## src/rtl/truth_table_sweeper_if.sv

```systemverilog
// Host/circuit bundle for the truth-table sweeper: sweep control, results and
// the four row drives plus the measured output of the circuit under test.
interface truth_table_sweeper_if #(
    parameter int SETTLE_W = 8
);
    logic                start;
    logic                abort;
    logic [SETTLE_W-1:0] settle_cycles;
    logic                dut_in1;
    logic                dut_in2;
    logic                dut_in3;
    logic                dut_in4;
    logic                dut_out;
    logic                busy;
    logic                done;
    logic [15:0]         captured;
    logic                mismatch;
    logic [4:0]          mismatch_count;
    logic [3:0]          first_fail_row;

    modport master (
        output start, abort, settle_cycles, dut_out,
        input  dut_in1, dut_in2, dut_in3, dut_in4,
        input  busy, done, captured, mismatch, mismatch_count, first_fail_row
    );

    modport slave (
        input  start, abort, settle_cycles, dut_out,
        output dut_in1, dut_in2, dut_in3, dut_in4,
        output busy, done, captured, mismatch, mismatch_count, first_fail_row
    );
endinterface

```

## src/rtl/truth_table_sweeper.sv

```systemverilog
// Walks all 16 input rows of a 4-input circuit, samples its synchronized output
// after a programmable settle time and compares the table with EXPECTED.
module truth_table_sweeper #(
    parameter logic [15:0] EXPECTED = 16'h9F8A,
    parameter int          SETTLE_W = 8
) (
    input  logic                   clk,
    input  logic                   rst_n,
    truth_table_sweeper_if.slave   bus
);
    localparam int CW = SETTLE_W + 1;

    typedef enum logic [1:0] {IDLE, SETTLE, SAMPLE, DONE} state_t;

    state_t              state;
    logic [SETTLE_W-1:0] settle_q;
    logic [CW-1:0]       cnt_q;
    logic [3:0]          row_q;
    logic                sync_p0;
    logic                sync_p1;
    logic                busy_q;
    logic                done_q;
    logic [15:0]         captured_q;
    logic                mismatch_q;
    logic [4:0]          count_q;
    logic [3:0]          ffr_q;

    logic [3:0]          cap_idx;
    logic [CW-1:0]       start_reload;
    logic [CW-1:0]       row_reload;

    // Row r lives at bit 15-r, which for a 4-bit index is its complement.
    assign cap_idx      = ~row_q;
    assign start_reload = CW'(bus.settle_cycles) + CW'(2);
    assign row_reload   = CW'(settle_q) + CW'(2);

    // Two-flop synchronizer for the asynchronous circuit output
    always_ff @(posedge clk or negedge rst_n) begin
        if (!rst_n) begin
            sync_p0 <= 1'b0;
            sync_p1 <= 1'b0;
        end else begin
            sync_p0 <= bus.dut_out;
            sync_p1 <= sync_p0;
        end
    end

    always_ff @(posedge clk or negedge rst_n) begin
        if (!rst_n) begin
            state      <= IDLE;
            settle_q   <= '0;
            cnt_q      <= '0;
            row_q      <= '0;
            busy_q     <= 1'b0;
            done_q     <= 1'b0;
            captured_q <= '0;
            mismatch_q <= 1'b0;
            count_q    <= '0;
            ffr_q      <= '0;
        end else begin
            done_q <= 1'b0;
            case (state)
                IDLE: begin
                    if (bus.start) begin
                        settle_q   <= bus.settle_cycles;
                        row_q      <= '0;
                        captured_q <= '0;
                        mismatch_q <= 1'b0;
                        count_q    <= '0;
                        ffr_q      <= '0;
                        cnt_q      <= start_reload;
                        busy_q     <= 1'b1;
                        state      <= SETTLE;
                    end
                end
                SETTLE: begin
                    if (bus.abort) begin
                        state      <= IDLE;
                        row_q      <= '0;
                        busy_q     <= 1'b0;
                        mismatch_q <= 1'b0;
                    end else begin
                        cnt_q <= cnt_q - CW'(1);
                        if (cnt_q == CW'(1)) begin
                            state <= SAMPLE;
                        end
                    end
                end
                SAMPLE: begin
                    if (bus.abort) begin
                        state      <= IDLE;
                        row_q      <= '0;
                        busy_q     <= 1'b0;
                        mismatch_q <= 1'b0;
                    end else begin
                        captured_q[cap_idx] <= sync_p1;
                        if (sync_p1 != EXPECTED[cap_idx]) begin
                            count_q <= count_q + 5'd1;
                            if (count_q == 5'd0) begin
                                ffr_q <= row_q;
                            end
                        end
                        if (row_q == 4'd15) begin
                            state  <= DONE;
                            row_q  <= '0;
                            busy_q <= 1'b0;
                        end else begin
                            row_q <= row_q + 4'd1;
                            cnt_q <= row_reload;
                            state <= SETTLE;
                        end
                    end
                end
                DONE: begin
                    done_q     <= 1'b1;
                    mismatch_q <= (count_q != 5'd0);
                    state      <= IDLE;
                end
                default: state <= IDLE;
            endcase
        end
    end

    assign bus.dut_in1        = row_q[3];
    assign bus.dut_in2        = row_q[2];
    assign bus.dut_in3        = row_q[1];
    assign bus.dut_in4        = row_q[0];
    assign bus.busy           = busy_q;
    assign bus.done           = done_q;
    assign bus.captured       = captured_q;
    assign bus.mismatch       = mismatch_q;
    assign bus.mismatch_count = count_q;
    assign bus.first_fail_row = ffr_q;

endmodule

```

## src/flat_wrapper.sv

```systemverilog
// flat-port wrapper written by rule: the top's interface ports become plain ports
module truth_table_sweeper_flat 
#(
    parameter logic [15:0] EXPECTED = 16'h9F8A,
    parameter int          SETTLE_W = 8
)
  (clk, rst_n, bus_start, bus_abort, bus_settle_cycles, bus_dut_out, bus_dut_in1, bus_dut_in2, bus_dut_in3, bus_dut_in4, bus_busy, bus_done, bus_captured, bus_mismatch, bus_mismatch_count, bus_first_fail_row);
  truth_table_sweeper_if #(.SETTLE_W(SETTLE_W)) bus_i ();
  input  logic clk;
  input  logic rst_n;
  input wire logic [$bits(bus_i.start)-1:0] bus_start;
  input wire logic [$bits(bus_i.abort)-1:0] bus_abort;
  input wire logic [$bits(bus_i.settle_cycles)-1:0] bus_settle_cycles;
  input wire logic [$bits(bus_i.dut_out)-1:0] bus_dut_out;
  output wire logic [$bits(bus_i.dut_in1)-1:0] bus_dut_in1;
  output wire logic [$bits(bus_i.dut_in2)-1:0] bus_dut_in2;
  output wire logic [$bits(bus_i.dut_in3)-1:0] bus_dut_in3;
  output wire logic [$bits(bus_i.dut_in4)-1:0] bus_dut_in4;
  output wire logic [$bits(bus_i.busy)-1:0] bus_busy;
  output wire logic [$bits(bus_i.done)-1:0] bus_done;
  output wire logic [$bits(bus_i.captured)-1:0] bus_captured;
  output wire logic [$bits(bus_i.mismatch)-1:0] bus_mismatch;
  output wire logic [$bits(bus_i.mismatch_count)-1:0] bus_mismatch_count;
  output wire logic [$bits(bus_i.first_fail_row)-1:0] bus_first_fail_row;
  assign bus_i.start = bus_start;
  assign bus_i.abort = bus_abort;
  assign bus_i.settle_cycles = bus_settle_cycles;
  assign bus_i.dut_out = bus_dut_out;
  assign bus_dut_in1 = bus_i.dut_in1;
  assign bus_dut_in2 = bus_i.dut_in2;
  assign bus_dut_in3 = bus_i.dut_in3;
  assign bus_dut_in4 = bus_i.dut_in4;
  assign bus_busy = bus_i.busy;
  assign bus_done = bus_i.done;
  assign bus_captured = bus_i.captured;
  assign bus_mismatch = bus_i.mismatch;
  assign bus_mismatch_count = bus_i.mismatch_count;
  assign bus_first_fail_row = bus_i.first_fail_row;
  truth_table_sweeper #(.EXPECTED(EXPECTED), .SETTLE_W(SETTLE_W)) u_core (.clk(clk), .rst_n(rst_n), .bus(bus_i));
endmodule
```

## config.mk

```make
export PLATFORM = asap7
export DESIGN_NAME = truth_table_sweeper_flat
export DESIGN_NICKNAME = d
export VERILOG_FILES = /design/src/rtl/truth_table_sweeper_if.sv /design/src/rtl/truth_table_sweeper.sv /design/src/flat_wrapper.sv
export SDC_FILE = /design/constraint.sdc
export NUM_CORES = 1
export LEC_CHECK = 0
export ABC_AREA = 1
export BUFFER_PORTS_ARGS = -buffer_cell BUFx2_ASAP7_75t_R
export CORE_ASPECT_RATIO = 1.4
export CORE_UTILIZATION = 55
export CORNER = TC
export DETAILED_ROUTE_END_ITERATION = 16
export PLACE_DENSITY = 0.76
export RECOVER_POWER = 25
export SLEW_MARGIN = 20
export SYNTH_ARGS = -nofsm -noshare
export SYNTH_HDL_FRONTEND = slang
export SYNTH_SLANG_ARGS = --single-unit
```

## constraint.sdc

```tcl
# times in ps, capacitances in fF
create_clock -name clk -period 320 [get_ports clk]
set_input_delay 16 -clock clk [delete_from_list [all_inputs] [get_ports clk]]
set_output_delay 16 -clock clk [all_outputs]
set_load 1 [all_outputs]
```

=== Word level (Yosys, flattened, before mapping) ===
Memories as Yosys holds them, arrays and structs flattened.
Index checks and enable logic that the tools add are counted.

* Output and inout bits: 32
* Memories: 1
* Input bits: 13
* ROM bits: 16
* Register bits after elaboration: 53

{| class="wikitable"
|+ Memories
! name !! words !! bits a word !! read ports !! clocked after Yosys merged registers in !! write ports !! line !! RTL
|-
| (name not given) || 16 || 1 || 1 || 0 || 0 || truth_table_sweeper.sv:97 || <nowiki>if (sync_p1 != EXPECTED[cap_idx]) begin</nowiki>
|}

* $lt $le $gt $ge: 2
* Add/sub/neg operators: 5
* Reduce and logical (&&, ||, !) cells: 16
* Bitwise operators: 1
* Equal/unequal tests: 16
* Mux-type cells: 39

{| class="wikitable"
|+ Operators by type and width
! cell !! count
|-
| 9-bit two-way mux || 4
|-
| 16-bit two-way mux || 2
|-
| 16-bit one-hot mux with 2 select lines || 1
|-
| 4-bit two-way mux || 7
|-
| 9-bit one-hot mux with 3 select lines || 1
|-
| 8-bit by 2-bit adder with 9-bit output, second input constant || 2
|-
| 16-bit bitwise mux || 1
|-
| 5-bit two-way mux || 3
|-
| 4-bit one-hot mux with 3 select lines || 1
|-
| 2-bit two-way mux || 5
|-
| 2-bit inequality test, second input constant || 5
|-
| 5-bit one-hot mux with 2 select lines || 1
|-
| 5-bit AND reduction || 2
|-
| 9-bit by 1-bit equality test with 1-bit output, second input constant || 1
|-
| 9-bit by 1-bit subtractor with 9-bit output, second input constant || 1
|-
| 1-bit two-way mux || 8
|-
| 2-bit one-hot mux with 4 select lines || 1
|-
| 4-bit one-hot mux with 2 select lines || 1
|-
| 4-bit AND reduction || 2
|-
| 2-bit by 1-bit inequality test with 1-bit output, second input constant || 3
|-
| 3-bit by 2-bit inequality test with 1-bit output, second input constant || 2
|-
| 1-bit one-hot mux with 3 select lines || 2
|-
| 2-bit AND reduction || 3
|-
| 3-bit AND reduction || 2
|-
| 17 further kinds || 18
|}

=== Longest topological paths before layout ===
Gate-level depths: netlist of run 1.

* Depth in word-level cells: 8
* Gate-level depth with buffers: 11
* Mapped depth without buffers: 9

=== Worst setup path before layout of run 1 ===
OpenSTA, ideal clock, no wires.

* Path type: register -> register
* From: register u_core.state[1]
* To: register u_core.ffr_q[0], in the netlist u_core.bus.first_fail_row[0]
* Setup time: 23.2 ps
* Data arrival time: 277.8 ps
* Clock period less this slack: 301.0 ps
* Path slack: 19.0 ps
* Required time: 296.8 ps
* Buffers on the path: 3
* Cell stages (with the launch flop): 11
* Cells stage by stage: DFFASRHQNx1 -> BUFx12f -> AND3x1 -> BUFx6f -> INVx5 -> NAND2x2 -> OAI21x1 -> NOR2x2 -> BUFx12f -> NAND3x1 -> NAND2x1

* Cells in the longest elaborated chain, start to end: 3
* Elaborated cells between the ends (all ways): 9
* Classes of those cells: eq/ne: 5; mux: 1; reduce/logical: 3

{| class="wikitable"
|+ Ends and longest elaborated chain
! what !! line !! RTL
|-
| from (decl) || truth_table_sweeper.sv:15 || <nowiki>state_t state;</nowiki>
|-
| from (signal assigned) || truth_table_sweeper.sv:50 || <nowiki>state <= IDLE;</nowiki>
|-
| from (signal assigned) || truth_table_sweeper.sv:73 || <nowiki>state <= SETTLE;</nowiki>
|-
| from (signal assigned) || truth_table_sweeper.sv:78 || <nowiki>state <= IDLE;</nowiki>
|-
| 2-bit equality test / 2-bit zero test (equally long branches) || truth_table_sweeper.sv:62 || <nowiki>case (state)</nowiki>
|-
| 2-bit by 1-bit inequality test with 1-bit output (no source line) (tied with other cells) || n/a ||
|-
| 5-bit AND reduction (no source line) || n/a ||
|-
| to (signal assigned) || truth_table_sweeper.sv:100 || <nowiki>ffr_q <= row_q;</nowiki>
|-
| to (decl) || truth_table_sweeper.sv:26 || <nowiki>logic [3:0] ffr_q;</nowiki>
|}

Several ways; a longest one is shown, not always the timed one.
A chain may end at the register's enable or synchronous reset.

=== Worst setup path after layout of run 1 ===
* From: register u_core.state[0]
* To: register u_core.ffr_q[1], in the netlist u_core.bus.first_fail_row[1]

Same word-level chain as after synthesis.

==> results of run 1 <==
[worst max-delay path, stage by stage, from the launching register on]
cell         delay (ps)
DFFASRHQNx1          84
INVx4                25
NOR2x2               26
NAND2x2              25
NAND2x2              17
OAI21x1              14
NOR2x2               40
AO21x1               37
NAND2x1              11
[kinds of logic (layout without fill, tap and decap cells)]
| logic type | count (synthesis) | count (layout) | synth area share |
|---|---|---|---|
| compound gates | 101 | 101 | 0.215 |
| other cells | 1 | 53 | 0.000873 |
| xor+xnor | 7 | 7 | 0.0224 |
| flops | 53 | 53 | 0.401 |
| simple gates | 140 | 140 | 0.265 |
| buf+inv | 82 | 158 | 0.0949 |
[power groups by stage]
| stage | registers, mW | logic [mW] | clock network [mW] |
|---|---|---|---|
| 2_1_floorplan | 0.241 | 0.391 | 0 |
| 3_3_place_gp | 0.252 | 0.418 | 0 |
| 3_5_place_dp | 0.253 | 0.423 | 0 |
| 4_1_cts | 0.248 | 0.429 | 0.126 |
| 5_1_grt | 0.249 | 0.455 | 0.131 |
| 6_report | 0.246 | 0.434 | 0.125 |
[metal layers]
metal | track usage | vias to the layer above | routed length [um]
M1 | - | 1427 | -
M2 | 0.176 | 1933 | 302
M3 | 0.212 | 186 | 548
M4 | 0.0222 | 36 | 68
M5 | 0.0277 | 0 | 33
M6 | 0 | 0 | 0
M7 | 0 | - | 0
[layout by cell type (no fill, tap or decap)]
master	instances
TIEHIx1	53
INVx4	1
DFFASRHQNx1	53
BUFx10	1
NAND3x1	10
NAND2x1	45
NAND2x2	3
INVx5	1
AND4x1	1
AOI21x1	13
INVx2	2
OA21x2	6
XOR2x2	7
AND2x2	16
AO22x1	15
AO221x1	1
INVx1	62
BUFx3	19
AO21x1	41
AND3x1	10
OR3x1	6
BUFx2	65
AO21x2	1
NOR2x1	46
BUFx8	2
BUFx4	5
OR4x1	1
AO32x1	4
NOR2x2	2
OAI21x1	18
OAI22x1	2
[layout make-up]
type / count / area, um2 / area share
Tap cell: 82 / 2.39 / 0.0395
Timing Repair Buffer: 84 / 6.40 / 0.106
Sequential cell: 53 / 20.1 / 0.332
Tie cell: 53 / 2.32 / 0.0383
Inverter: 66 / 3.02 / 0.0499
Multi-Input combinational cell: 248 / 25.2 / 0.417
Clock buffer: 8 / 1.06 / 0.0176
[state kept, by name, indices dropped and copies added, names as in the netlist]
| signal | flops |
|---|---|
| u_core.bus.captured | 16 |
| u_core.cnt_q | 9 |
| u_core.settle_q | 8 |
| u_core.bus.mismatch_count | 5 |
| u_core.bus.first_fail_row | 4 |
| u_core.row_q | 4 |
| u_core.state | 2 |
| u_core.bus.busy | 1 |
| u_core.bus.done | 1 |
| u_core.bus.mismatch | 1 |
| u_core.sync_p0 | 1 |
| u_core.sync_p1 | 1 |
[timing repair]
item | CTS | global route
endpoints found under the hold margin | 13 | 0
setup buffers | 0 | 1
hold buffers | 21 | 0
setup endpoints to repair | 0 | 4
[metrics by stage]
stage | util | hold WS, ps
2_1_floorplan | - | -5.16
3_3_place_gp | 0.653 | 21.4
3_5_place_dp | 0.653 | 21.5
4_1_cts | 0.683 | 2.47
5_1_grt | 0.684 | 4.20
6_report | 0.684 | -0.0588
[worst max path at each step]
stage	depth (start not counted)	to	slack [ps]
detailed placement	8	u_core.bus.first_fail_row[2]	8
CTS	8	u_core.bus.first_fail_row[2]	9
finish	8	u_core.bus.first_fail_row[1]	22
global placement	8	u_core.cnt_q[5]	15
floorplan	10	u_core.bus.first_fail_row[0]	19
global route	8	u_core.bus.first_fail_row[2]	10
==> flow_summary.toml, run 1 <==
[logic_synthesis]
synth_seq_cells = 53
synth_ff_type = "DFFASRHQNx1"
synthTopCellsByCount = "INVx1 (62), DFFASRHQNx1 (53), NOR2x1 (46), NAND2x1 (45), AO21x1 (41)"
synth_cells = 384
async_flop_share = 1.00
synth_warnings = 1
syn_avg_cell_area_um2 = 0.130
yosysMostFrequentCell = "INVx1"
yosysSeqAreaShare = 0.401
yosysTopAreaCellShare = 0.401
synthTopCellsByArea = "DFFASRHQNx1 (40%), NOR2x1 (8.0%), NAND2x1 (7.9%)"
ys_types = 30
yosysTopAreaCell = "DFFASRHQNx1"
netlist_area_um2 = 50.1

[worst_setup_path]
reg2reg_depth = 8
r2r-end = "u_core.bus.first_fail_row[1]"
worst_setup_path_start_kind = "flip-flop"
startpoint = "u_core.state[0]"
rrSetupSlack_ps = 22
cp.arrival_ps = 340
worstPathRequired_ps = 362
endpoint_kind = "flip-flop"
r2r_start = "u_core.state[0]"
crit_fanout = 18
crit_type = "reg -> reg"

[layout]
antennaDiodeCount = 0
fin_cells = 594
nets = 524
drive_above_1_share = 0.256
postLayoutCellArea_um2 = 60.5
fillCellCount = 477
area_growth_pct = 20.8

[global_routing]
grtUsageTotal = 0.0907
grt_pass1_wl_um = 1580
globalRouteOverflowTotal = 0
first_global_vias = 3447
grt_max_degree = 54

[detailed_routing]
drc = 0
routed_wl_um = 952
via_per_inst = 6.03
ant_nets = 0
drtPass1Iterations = 4
drt_iter0_markers = 56
wl_per_cell_um = 1.60
num_vias = 3582

[clock_network]
tritoncts = "built"
cts_buffers = 5
cts-root-buf = "BUFx4"
cts.reportedPaths.clkPinSlew_ps = 29
cts.sinks = 53
post_cts_resized = 0
clk_latency_ps = 59
htreeDepth = 2
ctsLongestPathBuffers = 2

[placement]
place.port_buffers = 44
gp_congestion = 0.538
dp_hpwl_um = 725
dp_slack_ps = 8.25
place_area_um2 = 57.8
dp.cells = 564

[timing]
fin_skew_ps = 3.65
hold_violations = 1
tightest_slew_ps = 228
max_clock_freq_mhz = 3350
fin_tns_setup_ps = 0
slew_headroom = 0.287
setup_violations = 0
hold_slack_ps = -0.0588
fin_ws_ps = 21.9
finalCriticalPeriod_ps = 298
rsz0062_at_grt = "false"
fin_crit_sh = 0.932
maxSlewViolCount = 0

[floorplan]
core_um2 = 88.5
rows = 41
ioPinCount = 45
start_util = 0.566
die-area_um2 = 134
die_w_um = 10.1
chipHeight_um = 13.3

[power]
p_comb_frac = 0.539
seqPwrFrac = 0.305
irDropWorstVdd_mv = 4.34
internal-power_mw = 0.451
pwr-share-clk = 0.155
p_total_mw = 0.805
switching_share = 0.440
p_sw_mw = 0.354
p_leak_nw = 42.4
power_density_nw_per_um2 = 13300

[outcome]
outcome = "complete, but fails checks"
violations = "hold timing"

[min_path]
hold_path.class = "in -> async"

[flow_run]
drv_cap = 0
Note: power is estimated with default switching activity, not from simulation.
==> inputs of run 2 (changes only) <==
- PLACE_DENSITY: 0.76 -> 0.81
==> run 2 against run 1 <==
- the run now ends clean
- sequential share of layout area decreased by 0.50 points
- critical path type unchanged
- setup slack got worse by 12 ps
- register-to-register slack got worse by 12 ps
- first-iteration DRC count is 29% lower
==> flow_summary.toml, run 2 (synthesized netlist as in run 1, its figures left out) <==
[min_path]
hold_path.startpoint = "bus_abort"
holdPathStages = 4
min_to = "u_core.row_q[1]"
hold_path.class = "in -> reg"

[timing]
maxSlewViolCount = 0
rsz0062_at_grt = "false"
tightest_slew_ps = 102
slew_headroom = 0.681
setup_violations = 0
hold_violations = 0
fin_crit_sh = 0.969
max_clock_freq_mhz = 3220
fin_skew_ps = 3.82
finalCriticalPeriod_ps = 310

[worst_setup_path]
crit_slowest_cell = "DFFASRHQNx1"
rrSetupSlack_ps = 10
r2r-end = "u_core.cnt_q[2]"
critPathTopFamily = "simple AND/OR/NAND/NOR gates"
crit_buf_inv = 2
r2r_start = "u_core.state[1]"
reg2reg_depth = 8
cpPeakStageDelay_ps = 81
worst_setup_path_start_kind = "flip-flop"
cp.arrival_ps = 351
crit_type = "reg -> reg"
worstPathRequired_ps = 361
crit_chain = "INVx2 -> NAND2x2 -> NOR2x1 -> NAND2x1 -> OAI21x1 -> BUFx3 -> AO21x1 -> OAI22x1"
endpoint_kind = "flip-flop"
crit_fanout = 11

[detailed_routing]
ant_nets = 0
via_per_inst = 6.03
wl_per_cell_um = 1.56
drt_iter0_markers = 40
num_vias = 3651
routed_wl_um = 942
drc = 0
drtPass1Iterations = 4

[clock_network]
cts.sinks = 53
post_cts_resized = 0
tritoncts = "built"
ctsLongestPathBuffers = 2
cts-root-buf = "BUFx4"
htreeDepth = 2
cts.reportedPaths.clkPinSlew_ps = 31
cts_buffers = 5
clk_latency_ps = 61

[layout]
regArea_um2 = 20.1
nets = 535
drive_above_1_share = 0.272
postLayoutCellArea_um2 = 61.4
multi_input_area_um2 = 25.2
final_cell_mix = "BUFx2 (71), INVx1 (62), DFFASRHQNx1 (53), TIEHIx1 (53), NOR2x1 (46)"
fillCellCount = 483
largest_reg_flops = 16
antennaDiodeCount = 0
area_growth_pct = 22.6
mostFrequentLayoutCell = "BUFx2"

[outcome]
outcome = "complete, no violations"

[flow_run]
drv_cap = 0

[floorplan]
ioPinCount = 45
chipHeight_um = 13.3
core_um2 = 88.5
rows = 41
start_util = 0.566
die_w_um = 10.1
die-area_um2 = 134

[placement]
place_area_um2 = 57.5
gp_congestion = 0.550
dp_hpwl_um = 703
place.port_buffers = 44

[global_routing]
first_global_vias = 3488
grt_max_degree = 54
grtUsageTotal = 0.0891
globalRouteOverflowTotal = 0
grt_pass1_wl_um = 1560

[power]
p_leak_nw = 43.4
irDropWorstVdd_mv = 4.14
power_density_nw_per_um2 = 13200
p_total_mw = 0.811
-- run 2: cell count changes in the layout (fill, tap and decap cells not counted), sizes merged --
cell,delta
INV,+2
BUF,+9
-- run 2: metal layers --
metal,wire length (um),global-route usage
M2,309,0.179
M3,515,0.203
M7,0,0
M5,29,0.0249
M6,0,0
M4,88,0.0243
-- run 2: worst min-delay path, delay by kind of cell --
family	cells	cell delay, ps
buffers and inverters	3	44
AOI/OAI and AO/OA	1	27
-- run 2: power by group --
part | switching [mW] | total (mW) | internal (mW)
clock | 0.0680 | 0.113 | 0.0455
sequential | 0.0421 | 0.245 | 0.203
combinational | 0.252 | 0.453 | 0.200
total | 0.362 | 0.811 | 0.449
-- run 2: cell type report --
cell class | instances | area share
tie cells | 53 | 0.0377
clock inverters | 2 | 0.00332
clock buffers | 6 | 0.0116
inverters | 66 | 0.0491
repair buffers | 95 | 0.122
multi-input cells | 248 | 0.410
well taps | 82 | 0.0389
flip-flops and latches | 53 | 0.327
-- run 2: worst max path at each step --
stage,startpoint,endpoint,slack [ps],cells after the start
5_1_grt,u_core.state[1],u_core.cnt_q[6],0.4,8
2_1_floorplan,u_core.state[1],u_core.bus.first_fail_row[0],19,10
3_3_place_gp,u_core.state[0],u_core.bus.first_fail_row[1],2,8
4_1_cts,u_core.state[1],u_core.cnt_q[2],8,8
3_5_place_dp,u_core.state[0],u_core.bus.first_fail_row[0],-7,8
6_report,u_core.state[1],u_core.cnt_q[2],10,8
-- run 2: repair_timing --
item / 4_1_cts / 5_1_grt
gates cloned: 0 / 0
hold buffers: 21 / 5
pin swaps: 0 / 1
setup buffers: 2 / 7
hold endpoints to repair: 13 / 35
setup endpoints to repair: 12 / 8
-- run 2: metrics by stage --
step	hold WS [ps]	setup slack, ps	util	setup TNS, ps	instances
2_1_floorplan	-5.16	19.0	-	0	436
3_3_place_gp	21.5	2.24	0.649	0	560
3_5_place_dp	22.0	-6.86	0.649	-20.2	560
4_1_cts	1.38	7.70	0.679	0	591
5_1_grt	6.18	0.417	0.694	0	605
6_report	7.07	9.91	0.694	0	605
==> inputs of run 3 (changes only) <==
- CTS_BUF_LIST: unset -> BUFx4_ASAP7_75t_R
- SKIP_LAST_GASP: unset -> 1
==> run 3 against run 2 <==
- clock power decreased by 11%
- first-iteration DRC count decreased by 5.0%
- die area unchanged
- sequential power about the same
- combinational power about the same
- critical path depth unchanged
- clock-buffer cell count decreased by 1
- cell count unchanged
- worst hold slack improved by 0.68 ps
- fmax about the same
- critical endpoint unchanged
- largest cell class unchanged
==> flow_summary.toml, run 3 (synthesized netlist as in run 1, its figures left out) <==
[global_routing]
first_global_vias = 3491
grt_max_degree = 54
grt_pass1_wl_um = 1560
grtUsageTotal = 0.0890
globalRouteOverflowTotal = 0

[detailed_routing]
wl_per_cell_um = 1.55
m2Wirelength_um = 309
routed_wl_um = 940
m4WireLength_um = 87
drc = 0
drtPass1Iterations = 3
via_per_inst = 6.04
ant_nets = 0
drt_iter0_markers = 38
num_vias = 3652
wl_m3_um = 513

[layout]
largest_reg_flops = 16
area_growth_pct = 22.3
drive_above_1_share = 0.272
final_core_util = 0.693
fin_cells = 605
mostFrequentLayoutCell = "BUFx2"
antennaDiodeCount = 0
nets = 535
fillCellCount = 483
final_cell_mix = "BUFx2 (71), INVx1 (62), DFFASRHQNx1 (53), TIEHIx1 (53), NOR2x1 (46)"

[clock_network]
cts_buffers = 5
cts.reportedPaths.clkPinSlew_ps = 30
htreeDepth = 2
post_cts_resized = 0
cts-root-buf = "BUFx4"
tritoncts = "built"
cts.sinks = 53
clk_latency_ps = 61
ctsLongestPathBuffers = 2

[floorplan]
rows = 41
chipHeight_um = 13.3
core_um2 = 88.5
ioPinCount = 45
die-area_um2 = 134
die_w_um = 10.1
start_util = 0.566

[timing]
tightest_slew_ps = 101
finalCriticalPeriod_ps = 310
fin_skew_ps = 3.70
max_clock_freq_mhz = 3230
setup_violations = 0
hold_violations = 0
rsz0062_at_grt = "false"
fin_crit_sh = 0.969
slew_headroom = 0.684
maxSlewViolCount = 0
fin_tns_setup_ps = 0
fin_ws_ps = 9.97

[placement]
place.port_buffers = 44
dp_hpwl_um = 703
gp_congestion = 0.550
dp.cells = 560
dp_slack_ps = -6.86

[power]
pwr-share-clk = 0.126
seqPwrFrac = 0.307
p_sw_mw = 0.362
p_leak_nw = 43.1
p_comb_frac = 0.567
internal-power_mw = 0.436
switching_share = 0.453
irDropWorstVdd_mv = 4.13
power_density_nw_per_um2 = 13000

[worst_setup_path]
crit_slowest_cell = "DFFASRHQNx1"
crit_fanout = 11
crit_chain = "INVx2 -> NAND2x2 -> NOR2x1 -> NAND2x1 -> OAI21x1 -> BUFx3 -> AO21x1 -> OAI22x1"
critPathTopFamily = "simple AND/OR/NAND/NOR gates"
cpPeakStageDelay_ps = 81
endpoint_kind = "flip-flop"
worst_setup_path_start_kind = "flip-flop"
crit_type = "reg -> reg"
crit_buf_inv = 2
cp.arrival_ps = 351
worstPathRequired_ps = 361

[outcome]
outcome = "complete, no violations"

[min_path]
hold_path.class = "in -> reg"

[flow_run]
drv_cap = 0
==> run 3: cell count changes in the layout (fill, tap and decap cells not counted) <==
cell    change
BUFx10      -1
INVx2       +1
==> run 3: metal layers <==
metal  track usage  part of all wire  up-vias
M1               -                 -     1449
M2           0.179              0.33     1979
M3           0.202              0.55      189
M4          0.0234             0.093       35
M5          0.0258             0.031        0
M6               0                 0        0
M7               0                 0        -
==> run 3: what timing repair did <==
item	in CTS	in global routing
pin swaps	0	1
gates cloned	0	0
endpoints found under the hold margin	13	35
setup buffers	2	7
hold buffers	21	5
endpoints found under the setup margin	12	8
==> run 3: final timing paths <==
path	cells past startpoint	slack, ps	startpoint	to
setup / recovery	8	10	u_core.state[1]	u_core.cnt_q[2]
hold / removal	4	8	bus_abort	u_core.row_q[1]
setup reg to reg	8	10	u_core.state[1]	u_core.cnt_q[2]
hold reg to reg	1	47	u_core.sync_p0	u_core.sync_p1
max in group asynchronous	6	208	rst_n	u_core.bus.mismatch_count[4]
min in group asynchronous	5	16	rst_n	u_core.settle_q[1]
==> run 3: power by group through the flow <==
| stage | Combinational (mW) | Clock, mW | Sequential, mW |
|---|---|---|---|
| 2_1_floorplan | 0.391 | 0 | 0.241 |
| 3_3_place_gp | 0.412 | 0 | 0.252 |
| 3_5_place_dp | 0.418 | 0 | 0.253 |
| 4_1_cts | 0.432 | 0.102 | 0.245 |
| 5_1_grt | 0.473 | 0.106 | 0.248 |
| 6_report | 0.453 | 0.101 | 0.245 |
==> run 3: layout make-up <==
class                      instances  area [um2]  area share
clock inverter                     3       0.262     0.00428
clock buffer                       5       0.510     0.00833
multi-input combinational        248        25.2       0.411
tap                               82        2.39      0.0390
inverter                          66        3.02      0.0493
tie                               53        2.32      0.0378
sequential                        53        20.1       0.328
timing repair buffer              95        7.48       0.122
==> run 3: metrics by stage <==
step	power (mW)	hold slack, ps	cell area (um2)
floorplan	0.633	-5.16	52.4
detailed placement	0.671	22.0	57.5
CTS	0.779	1.37	59.9
global route	0.827	6.19	61.3
finish	0.798	7.75	61.3
global placement	0.664	21.5	57.5
==> run 3: worst reg2reg max path, delay by kind of cell, from the launching register on <==
kind	cells	stage delay [ps]
DFF	1	81
buffers and inverters	2	65
and+or+nand+nor	3	86
AOI/OAI and AO/OA	3	59
